File: src/rtl/bldc_commutator.sv
// bldc_commutator: six-step BLDC commutation from filtered hall sensors with dead time, brake, fault latch and speed measurement
// Ports: clk/reset (async, active high); hall, fault_n raw async inputs; pwm_in gated onto the active high side;
// dir/enable/brake/deadtime select the target pattern; gate_h/gate_l drive the gate driver;
// comm_state, hall_error, fault_latched, step_count, step_period report status.
module bldc_commutator #(
  parameter int DT_W     = 12,
  parameter int FILT_LEN = 16,
  parameter int STEP_W   = 32,
  parameter int PERIOD_W = 24
) (
  input  logic                     clk,
  input  logic                     reset,
  input  logic [2:0]               hall,
  input  logic                     pwm_in,
  input  logic                     dir,
  input  logic                     enable,
  input  logic                     brake,
  input  logic                     fault_n,
  input  logic [DT_W-1:0]          deadtime,
  output logic [2:0]               gate_h,
  output logic [2:0]               gate_l,
  output logic [2:0]               comm_state,
  output logic                     hall_error,
  output logic                     fault_latched,
  output logic signed [STEP_W-1:0] step_count,
  output logic [PERIOD_W-1:0]      step_period
);
  typedef enum logic [1:0] {IDLE, DEADTIME, DRIVE, FAULT} state_t;
  localparam logic [7:0] FL = 8'(FILT_LEN);
  localparam logic [PERIOD_W-1:0] PER_MAX = '1;
  logic [2:0] hall_s1_q, hall_s2_q, hall_last_q, hall_filt_q, hall_filt_d;
  logic fault_s1_q, fault_s2_q;
  logic [7:0] filt_cnt_q, filt_cnt_d;
  logic [2:0] comm_state_q, comm_state_d;
  logic hall_error_q, hall_error_d;
  logic signed [STEP_W-1:0] step_count_q, step_count_d;
  logic [PERIOD_W-1:0] per_cnt_q, per_cnt_d, step_period_q, step_period_d;
  logic [5:0] tgt, tgt_q;
  logic [DT_W-1:0] dt_cnt_q, dt_cnt_d, dt_load;
  state_t state_q, state_d;
  logic [2:0] gate_h_q, gate_h_d, gate_l_q, gate_l_d;
  logic hall_chg, moved, old_ok, new_ok, fwd, rev, counted, tgt_chg;
  function automatic logic [2:0] decode(input logic [2:0] h);
    case (h)
      3'b101:  decode = 3'd0;
      3'b100:  decode = 3'd1;
      3'b110:  decode = 3'd2;
      3'b010:  decode = 3'd3;
      3'b011:  decode = 3'd4;
      3'b001:  decode = 3'd5;
      default: decode = 3'd7;
    endcase
  endfunction
  // {H,L} per sector; sector 7 yields all off
  function automatic logic [5:0] pattern(input logic [2:0] s, input logic d);
    case (s)
      3'd0:    pattern = d ? 6'b001_010 : 6'b010_001;
      3'd1:    pattern = d ? 6'b100_010 : 6'b010_100;
      3'd2:    pattern = d ? 6'b100_001 : 6'b001_100;
      3'd3:    pattern = d ? 6'b010_001 : 6'b001_010;
      3'd4:    pattern = d ? 6'b010_100 : 6'b100_010;
      3'd5:    pattern = d ? 6'b001_100 : 6'b100_001;
      default: pattern = 6'b000_000;
    endcase
  endfunction
  always_comb begin
    // the stability count restarts at 1 on the first cycle of a new synced value
    hall_chg = hall_s2_q != hall_last_q;
    filt_cnt_d = hall_chg ? 8'd1 : (filt_cnt_q < FL ? filt_cnt_q + 8'd1 : filt_cnt_q);
    hall_filt_d = (!hall_chg && filt_cnt_q >= FL) ? hall_last_q : hall_filt_q;
    comm_state_d = decode(hall_filt_q);
    moved = comm_state_d != comm_state_q;
    old_ok = comm_state_q != 3'd7;
    new_ok = comm_state_d != 3'd7;
    fwd = comm_state_d == (comm_state_q == 3'd5 ? 3'd0 : comm_state_q + 3'd1);
    rev = comm_state_d == (comm_state_q == 3'd0 ? 3'd5 : comm_state_q - 3'd1);
    counted = moved && old_ok && new_ok && (fwd || rev);
    hall_error_d = moved && (!new_ok || (old_ok && !fwd && !rev));
    step_count_d = counted ? step_count_q + (fwd ? STEP_W'(1) : {STEP_W{1'b1}}) : step_count_q;
    // cleared to 1 so a step N cycles after the previous one reads N
    per_cnt_d = counted ? PERIOD_W'(1) : (per_cnt_q == PER_MAX ? per_cnt_q : per_cnt_q + PERIOD_W'(1));
    step_period_d = counted ? per_cnt_q : (per_cnt_q == PER_MAX ? PER_MAX : step_period_q);
  end
  always_comb begin
    tgt = brake ? 6'b000_111 : (enable ? pattern(comm_state_q, dir) : 6'b000_000);
    tgt_chg = tgt != tgt_q;
    dt_load = deadtime == '0 ? DT_W'(1) : deadtime;
    state_d = state_q;
    dt_cnt_d = dt_cnt_q;
    if (!fault_s2_q) state_d = FAULT;
    else begin
      case (state_q)
        IDLE: if (tgt != '0) begin
          state_d = DEADTIME;
          dt_cnt_d = dt_load;
        end
        DEADTIME: if (tgt_chg) dt_cnt_d = dt_load;
          else if (dt_cnt_q == DT_W'(1)) state_d = tgt != '0 ? DRIVE : IDLE;
          else dt_cnt_d = dt_cnt_q - DT_W'(1);
        DRIVE: if (tgt_chg) begin
          state_d = DEADTIME;
          dt_cnt_d = dt_load;
        end
        FAULT: if (!enable) state_d = IDLE;
      endcase
    end
    // gates follow the next state so the first off cycle coincides with the target change
    gate_h_d = state_d == DRIVE ? tgt[5:3] & {3{pwm_in}} : 3'b000;
    gate_l_d = state_d == DRIVE ? tgt[2:0] : 3'b000;
  end
  always_ff @(posedge clk or posedge reset) begin
    if (reset) begin
      hall_s1_q     <= '0;
      hall_s2_q     <= '0;
      hall_last_q   <= '0;
      hall_filt_q   <= '0;
      filt_cnt_q    <= '0;
      fault_s1_q    <= 1'b1;
      fault_s2_q    <= 1'b1;
      comm_state_q  <= 3'd7;
      hall_error_q  <= 1'b0;
      step_count_q  <= '0;
      per_cnt_q     <= '0;
      step_period_q <= PER_MAX;
      tgt_q         <= '0;
      dt_cnt_q      <= '0;
      state_q       <= IDLE;
      gate_h_q      <= '0;
      gate_l_q      <= '0;
    end else begin
      hall_s1_q     <= hall;
      hall_s2_q     <= hall_s1_q;
      hall_last_q   <= hall_s2_q;
      hall_filt_q   <= hall_filt_d;
      filt_cnt_q    <= filt_cnt_d;
      fault_s1_q    <= fault_n;
      fault_s2_q    <= fault_s1_q;
      comm_state_q  <= comm_state_d;
      hall_error_q  <= hall_error_d;
      step_count_q  <= step_count_d;
      per_cnt_q     <= per_cnt_d;
      step_period_q <= step_period_d;
      tgt_q         <= tgt;
      dt_cnt_q      <= dt_cnt_d;
      state_q       <= state_d;
      gate_h_q      <= gate_h_d;
      gate_l_q      <= gate_l_d;
    end
  end
  assign gate_h        = gate_h_q;
  assign gate_l        = gate_l_q;
  assign comm_state    = comm_state_q;
  assign hall_error    = hall_error_q;
  assign fault_latched = state_q == FAULT;
  assign step_count    = step_count_q;
  assign step_period   = step_period_q;
endmodule

File: config.mk
export PLATFORM = asap7
export DESIGN_NAME = bldc_commutator
export DESIGN_NICKNAME = d
export VERILOG_FILES = /design/src/rtl/bldc_commutator.sv
export SDC_FILE = /design/constraint.sdc
export NUM_CORES = 1
export LEC_CHECK = 0
export ABC_AREA = 1
export BUFFER_PORTS_ARGS = -buffer_cell BUFx2_ASAP7_75t_R
export CAP_MARGIN = 20
export CORE_MARGIN = 1
export CORE_UTILIZATION = 40
export CORNER = TC
export CTS_BUF_LIST = BUFx16f_ASAP7_75t_R
export CTS_CLUSTER_DIAMETER = 20
export DETAILED_ROUTE_END_ITERATION = 8
export GPL_TIMING_DRIVEN = 0
export SETUP_SLACK_MARGIN = 2.0
export SYNTH_ARGS = -nofsm -noshare
export SYNTH_HDL_FRONTEND = slang
export SYNTH_SLANG_ARGS = --single-unit
export TNS_END_PERCENT = 100
File: constraint.sdc
# times in ps, capacitances in fF
create_clock -name clk -period 1090 [get_ports clk]
set_input_delay 54.5 -clock clk [delete_from_list [all_inputs] [get_ports clk]]
set_output_delay 54.5 -clock clk [all_outputs]
set_load 10 [all_outputs]
==> results of run 1 <==
==> worst max-delay path by stage <==
| stage | startpoint | endpoint | slack, ps | cells after the start |
|---|---|---|---|---|
| after floorplan | reset | comm_state[0]$_DFF_PP1_ | 485 | 1 |
| after global placement | reset | step_period[2]$_DFFE_PP1P_ | 301 | 2 |
| after detailed placement | comm_state[0]$_DFF_PP1_ | step_count[20]$_DFFE_PP0P_ | 567 | 19 |
| after CTS | comm_state[0]$_DFF_PP1_ | step_count[20]$_DFFE_PP0P_ | 565 | 19 |
| after global routing | comm_state[0]$_DFF_PP1_ | step_count[20]$_DFFE_PP0P_ | 538 | 19 |
| final | comm_state[0]$_DFF_PP1_ | step_count[20]$_DFFE_PP0P_ | 562 | 19 |
==> metrics by stage <==
| stage | power (mW) | instances |
|---|---|---|
| floorplan | 0.133 | 1160 |
| global placement | 0.138 | 1381 |
| detailed placement | 0.139 | 1383 |
| CTS | 0.328 | 1418 |
| global route | 0.336 | 1418 |
| finish | 0.325 | 1418 |
==> where the power goes <==
part	switching, mW	total [mW]	internal (mW)	leakage (nW)
clock network	0.0745	0.187	0.113	10.2
logic	0.0238	0.0374	0.0135	119
registers	0.00519	0.100	0.0951	20.0
total	0.103	0.325	0.221	149
==> cell usage after synthesis <==
| cell | number | area [um2] |
|---|---|---|
| AND4x1 | 7 | 0.714 |
| BUFx2 | 17 | 1.24 |
| XOR2x2 | 73 | 11.7 |
| INVx1 | 182 | 7.96 |
| OAI21x1 | 87 | 10.1 |
| FAx1 | 1 | 0.204 |
| OAI22x1 | 2 | 0.292 |
| OR2x2 | 4 | 0.350 |
| INVx3 | 2 | 0.146 |
| AND3x1 | 24 | 2.10 |
| OR3x1 | 18 | 1.57 |
| AO21x1 | 59 | 5.16 |
| XNOR2x2 | 4 | 0.642 |
| OR4x1 | 3 | 0.306 |
| NOR2x1 | 98 | 8.57 |
| NOR2x2 | 5 | 0.729 |
| NAND3x1 | 7 | 1.12 |
| TIEHIx1 | 1 | 0.0437 |
| NOR3x1 | 6 | 0.962 |
| NAND2x1 | 77 | 6.74 |
| INVx4 | 1 | 0.0875 |
| NAND2x2 | 4 | 0.583 |
| AO21x2 | 1 | 0.102 |
| DFFASRHQNx1 | 132 | 50.0 |
| XOR2x1 | 5 | 0.875 |
| AOI21x1 | 62 | 7.23 |
| OA22x2 | 4 | 0.583 |
| OA21x2 | 56 | 5.72 |
| AOI211x1 | 1 | 0.175 |
| BUFx3 | 10 | 0.875 |
| AND2x2 | 38 | 3.32 |
| INVx2 | 6 | 0.350 |
| BUFx6f | 7 | 1.02 |
| AOI22x1 | 23 | 3.35 |
| AND5x1 | 2 | 0.233 |
==> state kept, by name, indices dropped and copies added, names as in the netlist, 6 cells and up <==
signal / flops
per_cnt_q: 24
step_count: 32
filt_cnt_q: 8
tgt_q: 6
step_period: 24
dt_cnt_q: 12
==> cells in the final DEF, fill, tap and decap left out, types with 3 or more instances in the layout <==
cell,Yosys,routed
INVx1,182,182
DFFASRHQNx1,132,132
TIEHIx1,1,132
BUFx2,17,108
NOR2x1,98,98
OAI21x1,87,87
NAND2x1,77,77
XOR2x2,73,73
AOI21x1,62,62
AO21x1,59,59
OA21x2,56,56
AND2x2,38,38
AND3x1,24,24
AOI22x1,23,23
OR3x1,18,18
BUFx16f,0,17
BUFx3,10,10
INVx2,6,8
AND4x1,7,7
NAND3x1,7,7
BUFx6f,7,7
NOR3x1,6,6
XOR2x1,5,5
NOR2x2,5,5
XNOR2x2,4,4
OR2x2,4,4
OA22x2,4,4
INVx4,1,4
NAND2x2,4,4
INVx5,0,4
OR4x1,3,3
INVx3,2,3
CKINVDCx5p33,0,3
==> area by class of cell <==
class | count | area [um2]
Buffer | 34 | 3.13
Clock buffer | 17 | 5.45
Clock inverter | 14 | 1.90
Fill cell | 1772 | 172
Inverter | 191 | 8.59
Multi-Input combinational cell | 671 | 73.5
Sequential cell | 132 | 50.0
Tap cell | 134 | 3.91
Tie cell | 132 | 5.77
Timing Repair Buffer | 93 | 7.51
==> worst register-to-register path, stage delays in order (launching register included) <==
cell	delay (ps)
DFFASRHQNx1	53
BUFx3	28
INVx3	17
NAND2x1	19
OAI21x1	19
XOR2x2	38
NOR2x1	24
NAND2x1	21
BUFx2	39
FAx1	28
INVx1	22
OAI21x1	22
OAI21x1	25
INVx1	20
OAI21x1	29
NAND2x1	16
NAND2x1	21
AOI21x1	18
XOR2x1	29
OAI21x1	13
==> logic make-up (layout without fill, tap and decap cells) <==
kind of cell    Yosys count  in the layout  share of synthesized area, %
compound gates          295            295                          24.2
xor+xnor                 82             82                          9.78
fa+ha+maj                 1              1                         0.151
buf+inv                 225            349                          8.63
flops                   132            132                          37.0
other cells               1            132                        0.0323
simple gates            293            293                          20.2
==> what timing repair did <==
item                      CTS  global route
hold buffers                4             0
resized for setup           0             0
hold endpoints to repair    4             0
==> per-layer routing <==
| metal | up-vias | global-route usage [%] |
|---|---|---|
| M7 | - | 0 |
| M6 | 0 | 0 |
| M5 | 0 | 2.19 |
| M4 | 78 | 2.39 |
| M3 | 317 | 16.4 |
| M2 | 5150 | 19.5 |
| M1 | 3621 | - |
==> qor.txt, run 1 <==
Status: completed
Vias in the first global route: 8589
R2R depth: 19
Port bufs: 87
Cell variety after synth: 35
Inserted Clock Buffers: 17
RSZ-0062 raised after global routing: false
CTS root buffer: BUFx16f
CP Capture Type: flop
Power density over the cells: 2030 mW/mm2
Yosys warns: 1
Routability cong.: 0.584
Critical path arrival: 565 ps
Endpoints failing hold: 0
Initial DRC Count: 154
CTS Sinks: 132
Avg WL per Cell: 1.92 um
Syn Area/Cell: 0.131 um2
Hold slack: 6.91 ps
Final #Nets: 1295
Final instance area: 160 um2
Die area: 416 um2
Endpoints failing setup: 0
Reg-to-Reg Start: comm_state[0]$_DFF_PP1_
Detailed placement HPWL: 2110 um
Fin crit period: 528 ps
Worst skew pair latency: 66 ps
Final Util: 48.1%
Worst vdd ir: 1440 uV
Critical-path cell list: BUFx3 -> INVx3 -> NAND2x1 -> OAI21x1 -> XOR2x2 -> NOR2x1 -> NAND2x1 -> BUFx2 -> FAx1 -> INVx1 -> OAI21x1 -> OAI21x1 -> INVx1 -> OAI21x1 -> NAND2x1 -> NAND2x1 -> AOI21x1 -> XOR2x1 -> OAI21x1
Die height: 20.4 um
Mapped Area: 135 um2
Max Cap Viol: 0
R2r endpoint: step_count[20]$_DFFE_PP0P_
Synth-to-Final Area Change: 18.1%
CTS tree: built
Vias/cell: 6.46
Crit Path Max Fanout: 10
Drt first pass iters: 4
Largest net degree at the start of global routing: 51
Sequential-to-total area share from yosys stat: 37.0%
WP data required: 1127 ps
Wire length on M2: 1140 um
#FFs+latches synth: 132
Leakage: 149 nW
Startpoint Class: flop
H-tree depth: 4
Synth Instances: 1029
First-pass GRT wire length: 4330 um
Drt drc: 0
F_max: 1.89 GHz
Slew at the pin with the worst max-slew slack: 143 ps
Grt ovf: 0
Setup bufs post-CTS: 0
Clk_skew: 13.3 ps
Top-Level Pins: 89
Crit-path most repeated cell: OAI21x1
Hold endpoint: hall_s1_q[1]$_DFF_PP0_
Fin Setup TNS: 0 ps
Post-Route WL: 2720 um
Initial Util: 40.7%
ANT nets after route: 0
Die Wd: 20.4 um
Critical Path Max Stage Delay: 53 ps
Post-DP Area: 152 um2
Core box area: 332 um2
Setup CP Type: flop to flop
Worst Setup Slack, final: 562 ps
Final period util: 48.5%
Row count: 67
Share of layout cells above drive strength 1: 27.7%
Dpl ws: 567 ps
Uppermost layer routed: M5
FF-to-FF setup slack: 562 ps
All-layer global routing usage: 8.26%
Hold path start: hall[1]
Crit path max-delay family: compound AO/OA/AOI/OAI gates
N_diodes: 0
M3 wire len: 1330 um
Worst Hold Depth: 2
Vias: 9166
Hold WC Path Type: input pin to flop
M4 wire len: 172 um
Worst-path clk slew: 13 ps
Buf/Inv on CP: 5
Max-slew headroom: 55.4%
Final Slew Violations: 0
Critical path's slowest cell: DFFASRHQNx1
Clock buffer depth: 2
No activity file was read; power rests on OpenSTA's default activity.
==> run 2, diff against run 1 <==
Clock period 1090 ps to 450 ps, I/O delays scaled along.
==> qor.txt, run 2 (synthesis results as in run 1) <==
Worst-path clk slew: 13 ps
Fin crit period: 459 ps
Routability cong.: 0.595
Post-DP Area: 153 um2
Fin Setup TNS: -61.1 ps
Vias in the first global route: 9173
Endpoints failing hold: 0
R2r endpoint: step_count[28]$_DFFE_PP0P_
Hold WC Path Type: input pin to async pin
WP data required: 487 ps
Port bufs: 87
Post-Route WL: 2860 um
Drt first pass iters: 4
Largest net degree at the start of global routing: 50
Endpoints failing setup: 11
Clk_skew: 6.70 ps
F_max: 2.18 GHz
Max Cap Viol: 0
RSZ-0062 raised after global routing: true
Avg WL per Cell: 1.89 um
Vias/cell: 6.48
CTS root buffer: BUFx16f
CP Capture Type: flop
Die Wd: 20.4 um
N_diodes: 0
M3 wire len: 1420 um
Final period util: 102%
Final #Nets: 1388
FF-to-FF setup slack: -9 ps
Slew at the pin with the worst max-slew slack: 152 ps
Initial DRC Count: 184
Most frequent cells in the layout: INVx1 (176), DFFASRHQNx1 (132), TIEHIx1 (132)
Vias: 9798
Dpl ws: -53.7 ps
Grt ovf: 0
Drt drc: 0
Worst Setup SP: comm_state[0]$_DFF_PP1_
M4 wire len: 209 um
Power density over the cells: 4660 mW/mm2
Max-slew headroom: 52.4%
Synth-to-Final Area Change: 26.2%
Wire length on M2: 1160 um
Row count: 67
Worst vdd ir: 3690 uV
Hold slack: 0.587 ps
Core box area: 332 um2
Status: complete, but fails checks
Top-Level Pins: 89
Worst Setup Slack, final: -8.96 ps
Worst skew pair latency: 61 ps
Startpoint Class: flop
Inserted Clock Buffers: 17
First-pass GRT wire length: 4530 um
Leakage: 174 nW
ANT nets after route: 0
Critical path arrival: 496 ps
Die height: 20.4 um
Reg-to-Reg Start: comm_state[0]$_DFF_PP1_
Detailed placement HPWL: 2120 um
H-tree depth: 4
Final Slew Violations: 0
Die area: 416 um2
CTS tree: built
Share of layout cells above drive strength 1: 34.9%
Initial Util: 40.7%
All-layer global routing usage: 8.60%
Final instance area: 171 um2
CTS Sinks: 132
Failing checks: setup timing
R2R depth: 18
Crit Path Max Fanout: 7
Clock buffer depth: 2
Setup crit end: step_count[28]$_DFFE_PP0P_
Commonest non-fill, non-tap cell in the layout: INVx1
Setup CP Type: flop to flop
Max reg flops: 32
-- run 2: cell types whose count changed in the layout (fill, tap and decap cells not counted), sizes merged --
cell / change
CKINVDC: -1
BUF: +93
INV: +2
-- run 2: how the worst min path moves through the flow --
stage	slack, ps	endpoint	start
CTS	0.1	dt_cnt_q[1]$_DFFE_PP0P_	deadtime[1]
global placement	28	hall_s1_q[0]$_DFF_PP0_	hall[0]
floorplan	12	fault_s1_q$_DFF_PP1_	fault_n
global route	2	dt_cnt_q[8]$_DFFE_PP0P_	deadtime[8]
finish	0.6	hall_s1_q[2]$_DFF_PP0_	reset
detailed placement	28	hall_s1_q[1]$_DFF_PP0_	hall[1]
-- run 2: cell type report --
cell class	count	area, um2
tie cells	132	5.77
repair buffers	187	15.8
flip-flops and latches	132	50.0
clock inverters	15	1.74
plain buffers	33	3.94
clock buffers	17	5.45
well taps	134	3.91
multi-input cells	671	75.1
inverters	191	8.92
fillers	1788	161
-- run 2: metrics by stage --
stage / util (%) / instances / power (mW)
2_1_floorplan: - / 1160 / 0.322
3_3_place_gp: 45.8 / 1381 / 0.334
3_5_place_dp: 46.1 / 1383 / 0.337
4_1_cts: 50.8 / 1495 / 0.800
5_1_grt: 51.4 / 1512 / 0.821
6_report: 51.4 / 1512 / 0.795
-- run 2: layer usage --
metal	up-vias	GRT usage (%)	share of wire, %
M1	3807	-	-
M4	73	2.40	7.3
M6	0	0	0
M5	0	1.88	2.5
M2	5525	20.3	41
M7	-	0	0
M3	393	17.4	50
-- run 2: report_power, final --
part	internal (mW)	switching (mW)	total, mW
Clock	0.274	0.182	0.456
Sequential	0.230	0.0125	0.243
Combinational	0.0368	0.0592	0.0961
Total	0.541	0.254	0.795
-- run 2: repair_timing --
item / CTS / global route
setup endpoints to repair: 83 / 78
endpoints found under the hold margin: 66 / 0
resized for setup: 44 / 19
hold buffers: 26 / 0
pin swaps: 50 / 26
cloned: 2 / 2
setup buffers: 53 / 15
-- run 2: critical path: stages (launching register included) --
cell and delay (ps):
DFFASRHQNx1 58, BUFx6f 26, INVx8 10, NAND2x2 13, OAI21x1 16, XOR2x1 31, NAND2x2 18, NOR2x2 26
BUFx4f 33, XOR2x2 43, NOR2x1 23, NAND2x1 21, INVx1 13, NAND2x1 14, NOR2x1 15, OAI21x1 11
NAND2x1 13, XOR2x2 30, OAI21x1 13
==> run 3, diff against run 2 <==
Settings changed: SKIP_CTS_REPAIR_TIMING from default to 1.
==> qor.txt, run 3 (synthesis results as in run 1) <==
Worst-path clk slew: 12 ps
Dpl ws: -53.7 ps
Endpoints failing setup: 19
CTS tree: built
Final #Nets: 1377
Commonest non-fill, non-tap cell in the layout: INVx1
Post-Route WL: 2870 um
Post-DP Area: 153 um2
Final period util: 103%
Initial Util: 40.7%
Most frequent cells in the layout: INVx1 (177), DFFASRHQNx1 (132), TIEHIx1 (132)
Vias in the first global route: 8780
RSZ-0062 raised after global routing: true
CTS root buffer: BUFx16f
Power density over the cells: 4690 mW/mm2
Hold slack: -1.65 ps
Crit Path Max Fanout: 9
Fin crit period: 463 ps
Max-slew headroom: 51.7%
Vias/cell: 6.49
Slew at the pin with the worst max-slew slack: 155 ps
Die area: 416 um2
Inserted Clock Buffers: 17
Fin cells: 1501
Core box area: 332 um2
Worst vdd ir: 3700 uV
Synth-to-Final Area Change: 25.9%
All-layer global routing usage: 8.33%
Vias: 9736
Max Cap Viol: 0
Worst skew pair latency: 62 ps
Final Slew Violations: 0
Die height: 20.4 um
FF-to-FF setup slack: -13 ps
Placed cell count: 1383
CTS Sinks: 132
Startpoint Class: flop
F_max: 2.16 GHz
Hold WC Path Type: input pin to async pin
Grt ovf: 0
Initial DRC Count: 193
Routability cong.: 0.595
Die Wd: 20.4 um
CP Capture Type: flop
Reg-to-Reg Start: comm_state[2]$_DFF_PP1_
Top-Level Pins: 89
Avg WL per Cell: 1.91 um
Drt first pass iters: 4
ANT nets after route: 0
Endpoints failing hold: 2
Leakage: 172 nW
H-tree depth: 4
Port bufs: 87
Max reg flops: 32
First-pass GRT wire length: 4380 um
Share of layout cells above drive strength 1: 34.9%
Critical path arrival: 503 ps
# fillers: 1824
Worst Setup SP: comm_state[2]$_DFF_PP1_
Worst Setup Slack, final: -13.4 ps
Final instance area: 170 um2
WP data required: 490 ps
Row count: 67
Clk_skew: 6.98 ps
Detailed placement HPWL: 2120 um
Largest net degree at the start of global routing: 50
Failing checks: hold timing, setup timing
Drt drc: 0
Tot Pwr: 0.798 mW
N_diodes: 0
Clock buffer depth: 2
Setup CP Type: flop to flop
Status: complete, but fails checks
-- run 3: area by class of cell --
| cell class | instances | area (um2) | area share, % |
|---|---|---|---|
| inverters | 191 | 8.92 | 5.24 |
| clock inverters | 15 | 1.74 | 1.02 |
| tie cells | 132 | 5.77 | 3.39 |
| multi-input cells | 671 | 75.6 | 44.4 |
| well taps | 134 | 3.91 | 2.30 |
| repair buffers | 175 | 14.7 | 8.65 |
| clock buffers | 17 | 5.45 | 3.20 |
| plain buffers | 34 | 4.08 | 2.40 |
| flip-flops and latches | 132 | 50.0 | 29.4 |
-- run 3: report_power, final --
group / switching [mW] / leakage, nW / internal [mW]
Clock: 0.182 / 10.2 / 0.274
Sequential: 0.0126 / 20.0 / 0.230
Combinational: 0.0605 / 142 / 0.0388
Total: 0.255 / 172 / 0.543
-- run 3: final timing paths --
kind                                              endpoint  cells past startpoint
worst max-delay path            step_count[15]$_DFFE_PP0P_                     16
worst max register to register  step_count[15]$_DFFE_PP0P_                     16
max in group asynchronous       step_period[2]$_DFFE_PP1P_                      4
min in group clk                  dt_cnt_q[10]$_DFFE_PP0P_                      4
worst min register to register      hall_s2_q[2]$_DFF_PP0_                      1
worst min-delay path                hall_s1_q[0]$_DFF_PP0_                      3
-- run 3: critical path, stage by stage (launching register included) --
cell         delay, ps
DFFASRHQNx1         59
BUFx6f              28
INVx8               13
NAND2x2              9
NAND2x1             15
XOR2x2              32
NAND2x2             18
NOR2x2              28
BUFx6f              32
XOR2x2              43
NOR2x1              23
AND2x4              25
AND2x2              20
AOI21x1             24
BUFx3               27
AO21x1              18
OA22x2              22
-- run 3: routing by layer --
| metal | wire length [um] | track usage, % | vias up | share of wire, % |
|---|---|---|---|---|
| M1 | - | - | 3784 | - |
| M2 | 1150 | 19.8 | 5488 | 40 |
| M3 | 1420 | 16.5 | 383 | 50 |
| M4 | 217 | 2.52 | 81 | 7.6 |
| M5 | 78 | 1.94 | 0 | 2.7 |
| M6 | 0 | 0 | 0 | 0 |
| M7 | 0 | 0 | - | 0 |
-- run 3: per-stage QoR --
stage | util (%) | setup TNS [ps]
3_3_place_gp | 45.8 | -1718
3_5_place_dp | 46.1 | -1905
5_1_grt | 51.3 | -588
4_1_cts | 48.2 | -2119
2_1_floorplan | - | -169
6_report | 51.3 | -172
